File: src/rtl/cmp8_pkg.sv
// Shared types and defaults for the cmp8 comparator family and its min/max tracker.
package cmp8_pkg;

  localparam int unsigned WIDTH_DEF = 8;
  localparam int unsigned CNT_W_DEF = 8;

  typedef enum logic [1:0] {
    IDLE,
    CMP_MAX,
    CMP_MIN,
    DONE
  } minmax_state_t;

endpackage

File: src/rtl/cmp8_minmax_tracker.sv
// Frame-level min/max/count tracker driving one external cmp8 comparator.
// Optional per-extreme position outputs are enabled with CMP8_MINMAX_ARGIDX_EN.
module cmp8_minmax_tracker
  import cmp8_pkg::*;
#(
  parameter int unsigned WIDTH = WIDTH_DEF,
  parameter int unsigned CNT_W = CNT_W_DEF
) (
  input  logic             clk,
  input  logic             rst_n,
  input  logic             in_valid,
  output logic             in_ready,
  input  logic [WIDTH-1:0] in_data,
  input  logic             in_last,
  output logic [WIDTH-1:0] cmp_a,
  output logic [WIDTH-1:0] cmp_b,
  input  logic             cmp_gt,
  input  logic             cmp_lt,
  output logic             out_valid,
  input  logic             out_ready,
  output logic [WIDTH-1:0] out_max,
  output logic [WIDTH-1:0] out_min,
  output logic [CNT_W-1:0] out_count
`ifdef CMP8_MINMAX_ARGIDX_EN
  ,
  output logic [CNT_W-1:0] out_max_idx,
  output logic [CNT_W-1:0] out_min_idx
`endif
);

  localparam logic [CNT_W-1:0] CntMax = {CNT_W{1'b1}};
  localparam logic [CNT_W-1:0] CntOne = {{(CNT_W-1){1'b0}}, 1'b1};

  minmax_state_t    state_q, state_d;
  logic             first_q, first_d;
  logic             last_q, last_d;
  logic [WIDTH-1:0] sample_q, sample_d;
  logic [WIDTH-1:0] max_q, max_d;
  logic [WIDTH-1:0] min_q, min_d;
  logic [CNT_W-1:0] count_q, count_d;
  logic             accept;

`ifdef CMP8_MINMAX_ARGIDX_EN
  // pos_q is the zero-based position of the sample under comparison; it
  // comes from the pre-increment count so it saturates at CntMax too.
  logic [CNT_W-1:0] pos_q, pos_d;
  logic [CNT_W-1:0] max_idx_q, max_idx_d;
  logic [CNT_W-1:0] min_idx_q, min_idx_d;
`endif

  always_comb begin
    state_d   = state_q;
    first_d   = first_q;
    last_d    = last_q;
    sample_d  = sample_q;
    max_d     = max_q;
    min_d     = min_q;
    count_d   = count_q;
`ifdef CMP8_MINMAX_ARGIDX_EN
    pos_d     = pos_q;
    max_idx_d = max_idx_q;
    min_idx_d = min_idx_q;
`endif
    cmp_a     = sample_q;
    cmp_b     = '0;
    in_ready  = 1'b0;
    out_valid = 1'b0;
    accept    = 1'b0;

    unique case (state_q)
      IDLE: begin
        // Held low while reset is asserted so nothing looks acceptable then.
        in_ready = rst_n;
        accept   = in_valid && rst_n;
        if (accept) begin
          sample_d = in_data;
          last_d   = in_last;
          count_d  = (count_q == CntMax) ? count_q : count_q + CntOne;
`ifdef CMP8_MINMAX_ARGIDX_EN
          pos_d    = count_q;
`endif
          if (first_q) begin
            max_d     = in_data;
            min_d     = in_data;
            count_d   = CntOne;
            first_d   = 1'b0;
`ifdef CMP8_MINMAX_ARGIDX_EN
            max_idx_d = '0;
            min_idx_d = '0;
`endif
            state_d   = in_last ? DONE : IDLE;
          end else begin
            state_d = CMP_MAX;
          end
        end
      end
      CMP_MAX: begin
        cmp_b = max_q;
        if (cmp_gt) begin
          max_d     = sample_q;
`ifdef CMP8_MINMAX_ARGIDX_EN
          max_idx_d = pos_q;
`endif
        end
        state_d = CMP_MIN;
      end
      CMP_MIN: begin
        cmp_b = min_q;
        // An illegal gt&lt pair is read as gt only, so it never moves min.
        if (cmp_lt && !cmp_gt) begin
          min_d     = sample_q;
`ifdef CMP8_MINMAX_ARGIDX_EN
          min_idx_d = pos_q;
`endif
        end
        state_d = last_q ? DONE : IDLE;
      end
      DONE: begin
        out_valid = 1'b1;
        if (out_ready) begin
          first_d = 1'b1;
          count_d = '0;
          state_d = IDLE;
        end
      end
      default: state_d = IDLE;
    endcase
  end

  always_ff @(posedge clk or negedge rst_n) begin
    if (!rst_n) begin
      state_q   <= IDLE;
      first_q   <= 1'b1;
      last_q    <= 1'b0;
      sample_q  <= '0;
      max_q     <= '0;
      min_q     <= '0;
      count_q   <= '0;
`ifdef CMP8_MINMAX_ARGIDX_EN
      pos_q     <= '0;
      max_idx_q <= '0;
      min_idx_q <= '0;
`endif
    end else begin
      state_q   <= state_d;
      first_q   <= first_d;
      last_q    <= last_d;
      sample_q  <= sample_d;
      max_q     <= max_d;
      min_q     <= min_d;
      count_q   <= count_d;
`ifdef CMP8_MINMAX_ARGIDX_EN
      pos_q     <= pos_d;
      max_idx_q <= max_idx_d;
      min_idx_q <= min_idx_d;
`endif
    end
  end

  assign out_max   = max_q;
  assign out_min   = min_q;
  assign out_count = count_q;
`ifdef CMP8_MINMAX_ARGIDX_EN
  assign out_max_idx = max_idx_q;
  assign out_min_idx = min_idx_q;
`endif

endmodule

File: config.mk
export PLATFORM = asap7
export DESIGN_NAME = cmp8_minmax_tracker
export DESIGN_NICKNAME = d
export VERILOG_FILES = /design/src/rtl/cmp8_pkg.sv /design/src/rtl/cmp8_minmax_tracker.sv
export SDC_FILE = /design/constraint.sdc
export NUM_CORES = 1
export LEC_CHECK = 0
export ABC_AREA = 1
export BUFFER_PORTS_ARGS = -buffer_cell BUFx2_ASAP7_75t_R
export CAP_MARGIN = 0
export CORE_UTILIZATION = 54
export CORNER = BC
export DETAILED_ROUTE_END_ITERATION = 8
export GPL_TIMING_DRIVEN = 0
export PLACE_DENSITY = 0.9
export SYNTH_ARGS = -nofsm -noshare
export SYNTH_HDL_FRONTEND = slang
export SYNTH_SLANG_ARGS = --single-unit
export TNS_END_PERCENT = 30
File: constraint.sdc
# times in ps, capacitances in fF
create_clock -name clk -period 230 [get_ports clk]
set_clock_uncertainty 15 [all_clocks]
set_input_delay 11.5 -clock clk [delete_from_list [all_inputs] [get_ports clk]]
set_output_delay 11.5 -clock clk [all_outputs]
set_load 1 [all_outputs]
==> insert_results.sql, run 1 <==
INSERT INTO impl_metrics (metric_group, metric, value, unit) VALUES
('outcome', 'status', 'completed', ''),
('synth', 'post-synth-top-area-cell', 'DFFASRHQNx1', ''),
('die', 'floorplan.die_area', '97.91', 'um2'),
('pwr', 'power_switching_share', '43.92', '%'),
('critical_path', 'worst_setup_path_start_kind', 'register', ''),
('pwr', 'clockPowerShare', '6.1', '%'),
('critical_path', 'cp.required', '204', 'ps'),
('sta', 'report.final.setup_viol', '0', ''),
('routing', 'dr_total_vias', '2576', ''),
('critical_path', 'r2r-start', 'state_q[1]$_DFFE_PN0P_', ''),
('min_path', 'whs_path_depth', '6', ''),
('synth', 'post_synth.cell_area_avg', '0.1315', 'um2'),
('sta', 'post_route_clock_period_utilization', '93.08', '%'),
('die', 'floorplan.core_area', '59.19', 'um2'),
('cells_and_area', 'area_growth_syn_to_layout', '30.53', '%'),
('synth', 'post_synth_inst_count', '256', ''),
('synth', 'synth.cell_area', '33.67', 'um2'),
('global_route', 'grt_first_pass_wirelength', '1077', 'um'),
('cells_and_area', 'antennaDiodeCount', '0', ''),
('global_route', 'grt_overflow_total', '0', ''),
('pwr', 'power.internal', '901.7', 'uW'),
('synth', 'ys_top_cells_by_count', '45 x NOR2x1, 42 x INVx1, 36 x DFFASRHQNx1', ''),
('die', 'initial_utilization', '56.87', '%'),
('cts', 'root_buffer', 'BUFx2', ''),
('die', 'rows', '28', ''),
('die', 'die_h', '9.895', 'um'),
('critical_path', 'crit_path_max_fanout', '16', ''),
('critical_path', 'regToRegSetupSlack', '24', 'ps'),
('routing', 'routed_wirelength', '649', 'um'),
('run', 'max-cap-violations', '0', ''),
('cells_and_area', 'finalCoreUtilization', '74.24', '%'),
('sta', 'rsz0062_at_grt', 'no', ''),
('pwr', 'total_power', '1.608', 'mW'),
('cts', 'tritoncts.num_buffers', '5', ''),
('cts', 'cts.path.max_buffers', '2', ''),
('sta', 'finalHoldViolCount', '0', ''),
('synth', 'ys_types', '23', ''),
('global_route', 'grt_usage', '8.379', '%'),
('placement', 'place_congestion', '0.5459', ''),
('min_path', 'worstHoldEndpoint', 'out_count[3]$_DFFE_PN0P_', ''),
('synth', 'yosys_warnings', '1', ''),
('placement', 'dpl.cell_count', '403', ''),
('pwr', 'p_switching', '706.1', 'uW'),
('die', 'ioPinCount', '57', ''),
('critical_path', 'arrival', '188', 'ps'),
('cts', 'clk_latency', '37', 'ps'),
('sta', 'relSlewSlack', '59.92', '%'),
('cts', 'clkSlewWorstSetupHoldPaths', '22', 'ps'),
('synth', 'synth_top_cells_by_area', 'DFFASRHQNx1 41%, NOR2x1 12%, AO21x1 8.3%', ''),
('critical_path', 'reg2reg_depth', '7', ''),
('cts', 'cts_tree', 'built', ''),
('synth', 'synth_top_area_share', '40.54', '%'),
('cts', 'cts.sinks', '36', ''),
('synth', 'ys_seq_area_share', '40.54', '%'),
('sta', 'maxSlewViolCount', '0', ''),
('sta', 'max_slew.worst_pin.slew', '128.2', 'ps'),
('cts', 'h_tree_levels', '2', ''),
('cells_and_area', 'final_instance_count_without_filler_cells', '443', ''),
('cells_and_area', 'layout.nets', '404', ''),
('synth', 'ys_dominant_reg_cell', 'DFFASRHQNx1', ''),
('min_path', 'timing.hold.worst.class', 'input pin to register', ''),
('critical_path', 'critical_path.reg2reg.endpoint', 'out_max[4]$_DFFE_PN0P_', ''),
('routing', 'route.detailed.drc', '0', ''),
('sta', 'shortest_period_the_worst_path_allows', '214.1', 'ps'),
('routing', 'drt_pass1_iterations', '3', ''),
('pwr', 'pwr-share-seq', '29.2', '%'),
('die', 'floorplan.die.width', '9.895', 'um'),
('global_route', 'first_global_vias', '2493', ''),
('placement', 'io_buffer_count', '56', ''),
('pwr', 'power.leakage', '20.95', 'nW'),
('pwr', 'power_density', '36590', 'nW/um2');
## cell usage in the layout, fill, tap and decap left out, types with 4 or more instances in the layout
cell         netlist  layout
AO22x1             8       8
NOR2x2             4       6
NAND2x1           23      23
OA21x2             5       5
TIEHIx1            1      36
OAI21x1           18      18
DFFASRHQNx1       36      36
BUFx2              4     100
AO21x1            32      32
INVx1             42      42
AOI21x1           13      13
NOR2x1            45      43
NOR3x1             4       4
## state kept, by name (all words and copies together) (netlist names)
name,flops
cmp_a,8
out_count,8
out_max,8
out_min,8
state_q,2
first_q,1
last_q,1
## metrics by stage
stage                     TNS [ps]  area, um2  setup slack, ps  hold slack, ps
after CTS                        0      44.09           0.8122           4.627
final                            0      43.94            15.91           4.812
after global placement           0      40.91           0.7623           14.16
after global routing             0      43.94            8.793           4.997
after floorplan                  0      35.20            42.90          -29.29
after detailed placement    -5.873      40.91           -2.001           14.50
## power by group through the flow
stage | Sequential (mW) | Combinational (mW) | Clock, mW
2_1_floorplan | 0.467 | 0.775 | 0
3_3_place_gp | 0.474 | 0.977 | 0
3_5_place_dp | 0.476 | 0.991 | 0
4_1_cts | 0.470 | 1.05 | 0.0993
5_1_grt | 0.475 | 1.09 | 0.106
6_report | 0.470 | 1.04 | 0.0983
## logic make-up after synthesis
| family | share of synthesized area (%) |
|---|---|
| AND/OR/NAND/NOR | 24.73 |
| other | 0.1299 |
| AO/OA/AOI/OAI | 23.69 |
| XOR/XNOR | 0.9528 |
| buffers and inverters | 9.961 |
| flip-flops | 40.54 |
## how the worst max path moves through the flow
| stage | cells after the start | slack [ps] | to |
|---|---|---|---|
| 2_1_floorplan | 8 | 43 | out_count[1]$_DFFE_PN0P_ |
| 3_3_place_gp | 8 | 0.8 | out_count[5]$_DFFE_PN0P_ |
| 3_5_place_dp | 8 | -2 | out_count[5]$_DFFE_PN0P_ |
| 4_1_cts | 6 | 0.8 | cmp_b[2] |
| 5_1_grt | 5 | 9 | cmp_b[2] |
| 6_report | 5 | 16 | cmp_b[2] |
## critical path, stage by stage, from the launching register on
cell and delay [ps]:
DFFASRHQNx1 45, BUFx6f 20, INVx1 14, NOR2x2 23, AO22x1 28, BUFx2 14
## area by class of cell
type	count	area, um2
Multi-Input combinational cell	165	16.74
Fill cell	308	15.25
Sequential cell	36	13.65
Timing Repair Buffer	93	6.780
Inverter	42	1.837
Tap cell	56	1.633
Tie cell	36	1.575
Buffer	10	1.371
Clock buffer	5	0.3645
## per-layer routing
layer  global-route usage, %  share of wire [%]  wire, um
M2                     17.19                 35       230
M3                     17.94                 52       335
M4                     2.935                8.5        55
M5                     2.713                4.3        28
M6                         0                  0         0
M7                         0                  0         0
## repair_timing
item,CTS,global route
gates resized for setup,2,0
setup endpoints to repair,8,8
hold buffers,37,0
endpoints found under the hold margin,67,0
Note: power is estimated with default switching activity, not from simulation.
==> inputs of run 2 (changes only) <==
--- a/config.mk
+++ b/config.mk
@@ -5,14 +5,13 @@
 export SDC_FILE = /design/constraint.sdc
 export NUM_CORES = 1
 export LEC_CHECK = 0
-export ABC_AREA = 1
 export BUFFER_PORTS_ARGS = -buffer_cell BUFx2_ASAP7_75t_R
 export CAP_MARGIN = 0
 export CORE_UTILIZATION = 54
 export CORNER = BC
 export DETAILED_ROUTE_END_ITERATION = 8
 export GPL_TIMING_DRIVEN = 0
-export PLACE_DENSITY = 0.9
+export PLACE_DENSITY = 0.91
 export SYNTH_ARGS = -nofsm -noshare
 export SYNTH_HDL_FRONTEND = slang
 export SYNTH_SLANG_ARGS = --single-unit
==> insert_results.sql, run 2 <==
INSERT INTO impl_metrics (metric_group, metric, value, unit) VALUES
('critical_path', 'setup.worst_path.start', 'state_q[0]$_DFFE_PN0P_', ''),
('routing', 'wire_per_inst', '1.676', 'um'),
('critical_path', 'crit_path_max_fanout', '10', ''),
('synth', 'synth.cell_area', '31.45', 'um2'),
('synth', 'post_synth_inst_count', '239', ''),
('pwr', 'power_switching_share', '41.33', '%'),
('pwr', 'power.internal', '940.0', 'uW'),
('placement', 'place_congestion', '0.5573', ''),
('placement', 'hpwlAfterDp', '516.7', 'um'),
('synth', 'ys_top_cells_by_count', '46 x INVx1, 36 x DFFASRHQNx1, 30 x AO21x1', ''),
('critical_path', 'critical_setup_path_kind', 'register to output pin', ''),
('sta', 'finalHoldViolCount', '0', ''),
('pwr', 'worst_ir_drop_vdd', '8.385', 'mV'),
('critical_path', 'arrival', '196', 'ps'),
('die', 'floorplan.die.width', '9.631', 'um'),
('sta', 'finalSetupTns', '0', 'ps'),
('critical_path', 'crit_end', 'in_ready', ''),
('routing', 'routed_wirelength', '729', 'um'),
('die', 'rows', '27', ''),
('global_route', 'grt_usage', '10.10', '%'),
('global_route', 'largest_net_degree_at_the_start_of_global_routing', '36', ''),
('pwr', 'p_switching', '662.1', 'uW'),
('critical_path', 'critical_path.reg2reg.endpoint', 'out_count[6]$_DFFE_PN0P_', ''),
('pwr', 'pwr-share-seq', '31.3', '%'),
('routing', 'dr_total_vias', '2843', ''),
('critical_path', 'worst_setup_path_start_kind', 'register', ''),
('placement', 'io_buffer_count', '56', ''),
('global_route', 'grt_overflow_total', '0', ''),
('pwr', 'clockPowerShare', '9.2', '%'),
('routing', 'drt_pass1_iterations', '4', ''),
('routing', 'count_of_nets_left_with_antenna_violations_after_detail_routing', '0', ''),
('critical_path', 'endpoint_kind', 'output pin', ''),
('sta', 'report.final.setup_viol', '0', ''),
('die', 'ioPinCount', '57', ''),
('pwr', 'power.leakage', '20.67', 'nW'),
('routing', 'vias_per_cell', '6.536', ''),
('sta', 'clock.fmax', '4.492', 'GHz'),
('synth', 'synth_top_area_share', '43.39', '%'),
('cells_and_area', 'antennaDiodeCount', '0', ''),
('cells_and_area', 'layout.nets', '395', ''),
('cells_and_area', 'area_growth_syn_to_layout', '35.88', '%'),
('die', 'floorplan.core_area', '55.11', 'um2'),
('cts', 'clkSlewWorstSetupHoldPaths', '25', 'ps'),
('synth', 'post_synth.cell_area_avg', '0.1316', 'um2'),
('sta', 'post_route_clock_period_utilization', '96.79', '%'),
('critical_path', 'r2r-start', 'out_count[1]$_DFFE_PN0P_', ''),
('run', 'max-cap-violations', '0', ''),
('die', 'initial_utilization', '57.06', '%'),
('synth', 'synth_top_cells_by_area', 'DFFASRHQNx1 43%, AO21x1 8.3%, INVx1 6.4%', ''),
('synth', 'post-synth-top-area-cell', 'DFFASRHQNx1', ''),
('sta', 'shortest_period_the_worst_path_allows', '222.6', 'ps'),
('synth', 'yosys_warnings', '1', ''),
('critical_path', 'regToRegSetupSlack', '9', 'ps'),
('synth', 'synth_most_common_cell', 'INVx1', ''),
('synth', 'proportion_of_register_bits_with_asynchronous_set_or_reset_after_synthesis', '100.0', '%'),
('critical_path', 'reg2reg_depth', '4', ''),
('die', 'die_h', '9.631', 'um'),
('cts', 'h_tree_levels', '2', ''),
('synth', 'synth.ff_latch_count', '36', ''),
('synth', 'ys_seq_area_share', '43.39', '%'),
('die', 'floorplan.die_area', '92.76', 'um2'),
('cts', 'cts.path.max_buffers', '2', ''),
('cts', 'root_buffer', 'BUFx2', ''),
('cells_and_area', 'final_instance_count_without_filler_cells', '435', ''),
('critical_path', 'cp.required', '204', 'ps'),
('synth', 'ys_dominant_reg_cell', 'DFFASRHQNx1', ''),
('placement', 'dpl.cell_count', '384', ''),
('cells_and_area', 'layout-drive-gt1-share', '41.73', '%'),
('sta', 'rsz0062_at_grt', 'no', ''),
('routing', 'drt_iter0_markers', '43', ''),
('sta', 'max_slew.worst_pin.slew', '110.7', 'ps'),
('routing', 'route.detailed.drc', '0', ''),
('global_route', 'first_global_vias', '2510', ''),
('pwr', 'combinationalPowerShare', '59.6', '%'),
('min_path', 'timing.hold.worst.class', 'input pin to register', ''),
('global_route', 'grt_first_pass_wirelength', '1158', 'um'),
('cells_and_area', 'layout.cells.most_common', 'BUFx2', ''),
('sta', 'maxSlewViolCount', '0', ''),
('outcome', 'status', 'completed', ''),
('cts', 'tritoncts.num_buffers', '5', ''),
('cts', 'cts.sinks', '36', ''),
('synth', 'ys_types', '26', ''),
('cts', 'clk_latency', '39', 'ps'),
('pwr', 'power_density', '37490', 'nW/um2'),
('cells_and_area', 'highest_count_cells_in_the_layout_ignoring_fill_and_taps', '110 x BUFx2, 45 x INVx1, 36 x DFFASRHQNx1, 36 x TIEHIx1, 30 x AO21x1', ''),
('sta', 'relSlewSlack', '65.41', '%'),
('cts', 'cts_tree', 'built', '');
-- run 2: changes by cell type after synthesis, sizes merged, moves of 3 or more --
| cell | previous run | this run |
|---|---|---|
| AND3 | 3 | 10 |
| AO22 | 8 | 0 |
| AO32 | 0 | 4 |
| AOI21 | 13 | 10 |
| INV | 42 | 46 |
| NAND2 | 25 | 7 |
| NOR2 | 49 | 13 |
| NOR3 | 4 | 0 |
| OA21 | 5 | 12 |
| OA211 | 0 | 14 |
| OAI21 | 18 | 3 |
| OAI22 | 0 | 12 |
| OR3 | 0 | 15 |
-- run 2: critical path: stages (launching register included) --
cell and delay [ps]:
DFFASRHQNx1 42, BUFx2 24, BUFx2 28, BUFx2 28, AND3x1 21, BUFx2 14
-- run 2: power groups by stage --
stage,sequential (mW),clock (mW),combinational (mW)
3_3_place_gp,0.506,0,0.860
2_1_floorplan,0.496,0,0.647
4_1_cts,0.500,0.147,0.933
3_5_place_dp,0.510,0,0.870
6_report,0.501,0.147,0.954
5_1_grt,0.509,0.153,0.999
-- run 2: cell type report --
type                       count  area [um2]
tap                           54       1.575
buffer                        12      0.9623
inverter                      46       2.027
timing repair buffer          99       7.290
multi-input combinational    144       14.92
clock buffer                   7      0.6707
clock inverter                 1     0.07290
sequential                    36       13.65
fill                         274       12.38
tie                           36       1.575
-- run 2: how the worst min path moves through the flow --
stage | from | to | slack (ps) | cells past startpoint
global placement | in_last | last_q$_DFFE_PN0P_ | 14 | 2
floorplan | rst_n | first_q$_DFFE_PN1P_ | -29 | 0
global route | in_valid | state_q[1]$_DFFE_PN0P_ | 1 | 4
finish | cmp_gt | out_max[5]$_DFFE_PN0P_ | 1 | 4
CTS | cmp_gt | out_max[1]$_DFFE_PN0P_ | 0.7 | 4
detailed placement | in_data[2] | cmp_a[2]$_DFFE_PN0P_ | 14 | 2
-- run 2: logic make-up after synthesis --
| logic type | after synthesis | synth area share (%) |
|---|---|---|
| buf+inv | 58 | 9.411 |
| compound gates | 88 | 30.97 |
| simple gates | 56 | 16.09 |
| other cells | 1 | 0.1391 |
| flops | 36 | 43.39 |
-- run 2: metal layers --
metal / track usage, % / vias up / wire length, um
M3: 20.46 / 260 / 369
M7: 0 / - / 0
M1: - / 1065 / -
M5: 3.122 / 0 / 30
M4: 3.308 / 41 / 108
M2: 22.42 / 1477 / 220
M6: 0 / 0 / 0
-- run 2: repair_timing --
action	CTS	global route
setup endpoints to repair	10	11
setup buffers	1	4
endpoints found under the hold margin	64	0
gates resized for setup	2	2
pin swaps	1	1
hold buffers	38	0
-- run 2: through the flow --
step | power, mW | area (um2) | setup WS, ps | hold WS [ps] | utilization (%)
2_1_floorplan | 1.143 | 32.98 | 13.33 | -29.29 | -
3_3_place_gp | 1.366 | 38.64 | 1.968 | 14.16 | 70.11
3_5_place_dp | 1.380 | 38.64 | 0.7197 | 14.25 | 70.11
4_1_cts | 1.580 | 42.31 | 0.6672 | 0.7163 | 76.77
5_1_grt | 1.661 | 42.73 | 0.7426 | 1.275 | 77.54
6_report | 1.602 | 42.73 | 7.385 | 1.435 | 77.54
==> inputs of run 3 (changes only) <==
==> constraint.sdc (replaced) <==
# times in ps, capacitances in fF
create_clock -name clk -period 233 [get_ports clk]
set_clock_uncertainty 15 [all_clocks]
set_input_delay 11.65 -clock clk [delete_from_list [all_inputs] [get_ports clk]]
set_output_delay 11.65 -clock clk [all_outputs]
set_load 1 [all_outputs]
==> insert_results.sql, run 3 (synthesis results as in run 2) <==
INSERT INTO impl_metrics (metric_group, metric, value, unit) VALUES
('outcome', 'status', 'completed', ''),
('critical_path', 'cp_cell_sequence', 'BUFx2, INVx1, NAND2x1, OAI22x1, BUFx2', ''),
('placement', 'place_congestion', '0.5573', ''),
('placement', 'dpl_cell_area', '38.64', 'um2'),
('cts', 'cts.path.max_buffers', '2', ''),
('global_route', 'grt_first_pass_wirelength', '1161', 'um'),
('critical_path', 'cp.required', '206', 'ps'),
('routing', 'drt_iter0_markers', '40', ''),
('sta', 'rsz0062_at_grt', 'no', ''),
('cts', 'cts.sinks', '36', ''),
('pwr', 'combinationalPowerShare', '59.5', '%'),
('sta', 'max_slew.worst_pin.slew', '110.3', 'ps'),
('min_path', 'worstHoldEndpoint', 'out_max[1]$_DFFE_PN0P_', ''),
('pwr', 'pwr-share-seq', '31.3', '%'),
('routing', 'drt_pass1_iterations', '4', ''),
('critical_path', 'arrival', '198', 'ps'),
('routing', 'm4_length', '104', 'um'),
('routing', 'route.layer.m2.wl', '225', 'um'),
('cells_and_area', 'layout.nets', '396', ''),
('critical_path', 'crit_top_cell', 'BUFx2', ''),
('critical_path', 'crit_path_max_fanout', '8', ''),
('sta', 'post_route_clock_period_utilization', '96.23', '%'),
('sta', 'finalSetupTns', '0', 'ps'),
('sta', 'maxSlewViolCount', '0', ''),
('die', 'initial_utilization', '57.06', '%'),
('routing', 'route.detailed.drc', '0', ''),
('critical_path', 'endpoint_kind', 'output pin', ''),
('critical_path', 'reg2reg_depth', '4', ''),
('routing', 'dr.max_layer_used', 'M5', ''),
('global_route', 'grt_usage', '10.11', '%'),
('routing', 'wire_per_inst', '1.670', 'um'),
('die', 'ioPinCount', '57', ''),
('cells_and_area', 'antennaDiodeCount', '0', ''),
('cts', 'tritoncts.num_buffers', '5', ''),
('global_route', 'first_global_vias', '2506', ''),
('cts', 'root_buffer', 'BUFx2', ''),
('cts', 'clk_latency', '39', 'ps'),
('pwr', 'p_switching', '652.0', 'uW'),
('die', 'floorplan.die_area', '92.76', 'um2'),
('die', 'floorplan.core_area', '55.11', 'um2'),
('placement', 'hpwlAfterDp', '516.7', 'um'),
('cts', 'clkSlewWorstSetupHoldPaths', '26', 'ps'),
('pwr', 'power_density', '36950', 'nW/um2'),
('sta', 'finalHoldViolCount', '0', ''),
('pwr', 'clockPowerShare', '9.2', '%'),
('critical_path', 'cp_buf_inv_count', '3', ''),
('critical_path', 'slowest_stage', 'DFFASRHQNx1', ''),
('min_path', 'timing.hold.worst.class', 'input pin to register', ''),
('routing', 'routed_wirelength', '728', 'um'),
('cells_and_area', 'layout-drive-gt1-share', '41.62', '%'),
('cells_and_area', 'fill_cells', '276', ''),
('cts', 'cts_tree', 'built', ''),
('global_route', 'largest_net_degree_at_the_start_of_global_routing', '36', ''),
('sta', 'report.final.setup_viol', '0', ''),
('critical_path', 'worst_setup_path_start_kind', 'register', ''),
('min_path', 'whs_path_depth', '4', ''),
('placement', 'io_buffer_count', '56', ''),
('critical_path', 'critical_setup_path_kind', 'register to output pin', ''),
('pwr', 'power_switching_share', '41.27', '%'),
('die', 'die_h', '9.631', 'um'),
('cells_and_area', 'highest_count_cells_in_the_layout_ignoring_fill_and_taps', '111 x BUFx2, 45 x INVx1, 36 x DFFASRHQNx1, 36 x TIEHIx1, 30 x AO21x1', ''),
('pwr', 'worst_ir_drop_vdd', '8.296', 'mV'),
('sta', 'shortest_period_the_worst_path_allows', '224.2', 'ps'),
('routing', 'count_of_nets_left_with_antenna_violations_after_detail_routing', '0', ''),
('critical_path', 'cp_delay_by_family_top', 'buffers and inverters', ''),
('routing', 'wl_m3', '367', 'um'),
('cells_and_area', 'area_growth_syn_to_layout', '35.93', '%'),
('cells_and_area', 'layout.cells.most_common', 'BUFx2', ''),
('critical_path', 'critical_path.reg2reg.endpoint', 'out_count[6]$_DFFE_PN0P_', ''),
('critical_path', 'regToRegSetupSlack', '14', 'ps'),
('routing', 'dr_total_vias', '2790', ''),
('critical_path', 'cpPeakStageDelay', '42', 'ps'),
('routing', 'vias_per_cell', '6.399', ''),
('global_route', 'grt_overflow_total', '0', ''),
('cells_and_area', 'design_area', '42.75', 'um2'),
('sta', 'relSlewSlack', '65.53', '%'),
('run', 'max-cap-violations', '0', ''),
('die', 'floorplan.die.width', '9.631', 'um'),
('cts', 'h_tree_levels', '2', ''),
('min_path', 'min-delay-start', 'cmp_gt', ''),
('cells_and_area', 'finalCoreUtilization', '77.57', '%'),
('sta', 'clock.fmax', '4.460', 'GHz'),
('critical_path', 'r2r-start', 'out_count[1]$_DFFE_PN0P_', ''),
('pwr', 'power.internal', '927.7', 'uW'),
('die', 'rows', '27', ''),
('pwr', 'power.leakage', '20.64', 'nW');
run 3: per-stage QoR:
step / total power [mW] / instances / setup WS [ps] / hold slack, ps
after floorplan: 1.128 / 274 / 16.33 / -29.14
after global placement: 1.348 / 384 / 4.968 / 14.31
after detailed placement: 1.362 / 384 / 3.720 / 14.40
after CTS: 1.560 / 432 / 1.946 / 0.8663
after global routing: 1.637 / 436 / 1.735 / 0.6476
final: 1.580 / 436 / 8.780 / 1.076
run 3: worst min-delay path: stages:
cell,delay [ps]
BUFx2,13
AND3x1,13
AOI21x1,21
AOI21x1,10
run 3: how the worst max path moves through the flow:
stage,slack (ps),cells past startpoint,endpoint,startpoint
finish,9,5,cmp_b[5],state_q[0]$_DFFE_PN0P_
global route,2,5,cmp_b[5],state_q[0]$_DFFE_PN0P_
global placement,5,4,out_count[6]$_DFFE_PN0P_,out_count[1]$_DFFE_PN0P_
floorplan,16,4,out_count[6]$_DFFE_PN0P_,out_count[1]$_DFFE_PN0P_
CTS,2,4,out_count[6]$_DFFE_PN0P_,out_count[1]$_DFFE_PN0P_
detailed placement,4,4,out_count[6]$_DFFE_PN0P_,out_count[1]$_DFFE_PN0P_
run 3: layout make-up:
| cell class | count | area (um2) | share of cell area (%) |
|---|---|---|---|
| Tie cell | 36 | 1.575 | 3.683 |
| Tap cell | 54 | 1.575 | 3.683 |
| Clock buffer | 7 | 0.6707 | 1.569 |
| Inverter | 46 | 2.027 | 4.741 |
| Timing Repair Buffer | 100 | 7.363 | 17.22 |
| Sequential cell | 36 | 13.65 | 31.92 |
| Buffer | 12 | 0.9623 | 2.251 |
| Multi-Input combinational cell | 144 | 14.86 | 34.75 |
| Clock inverter | 1 | 0.07290 | 0.1705 |
run 3: per-layer routing:
| layer | vias up | global-route usage, % |
|---|---|---|
| M1 | 1067 | - |
| M2 | 1438 | 22.55 |
| M3 | 242 | 20.43 |
| M4 | 43 | 3.308 |
| M5 | 0 | 3.122 |
| M6 | 0 | 0 |
| M7 | - | 0 |
run 3: repair_timing:
action,in CTS,in global routing
gates resized for setup,2,1
pin swaps,0,1
hold endpoints to repair,64,0
setup endpoints to repair,8,4
setup buffers,1,4
hold buffers,39,0
run 3: power groups by stage:
stage	Clock [mW]	Sequential [mW]	Combinational (mW)
2_1_floorplan	0	0.489	0.639
3_3_place_gp	0	0.500	0.849
3_5_place_dp	0	0.503	0.859
4_1_cts	0.145	0.493	0.921
5_1_grt	0.151	0.502	0.983
6_report	0.146	0.495	0.939
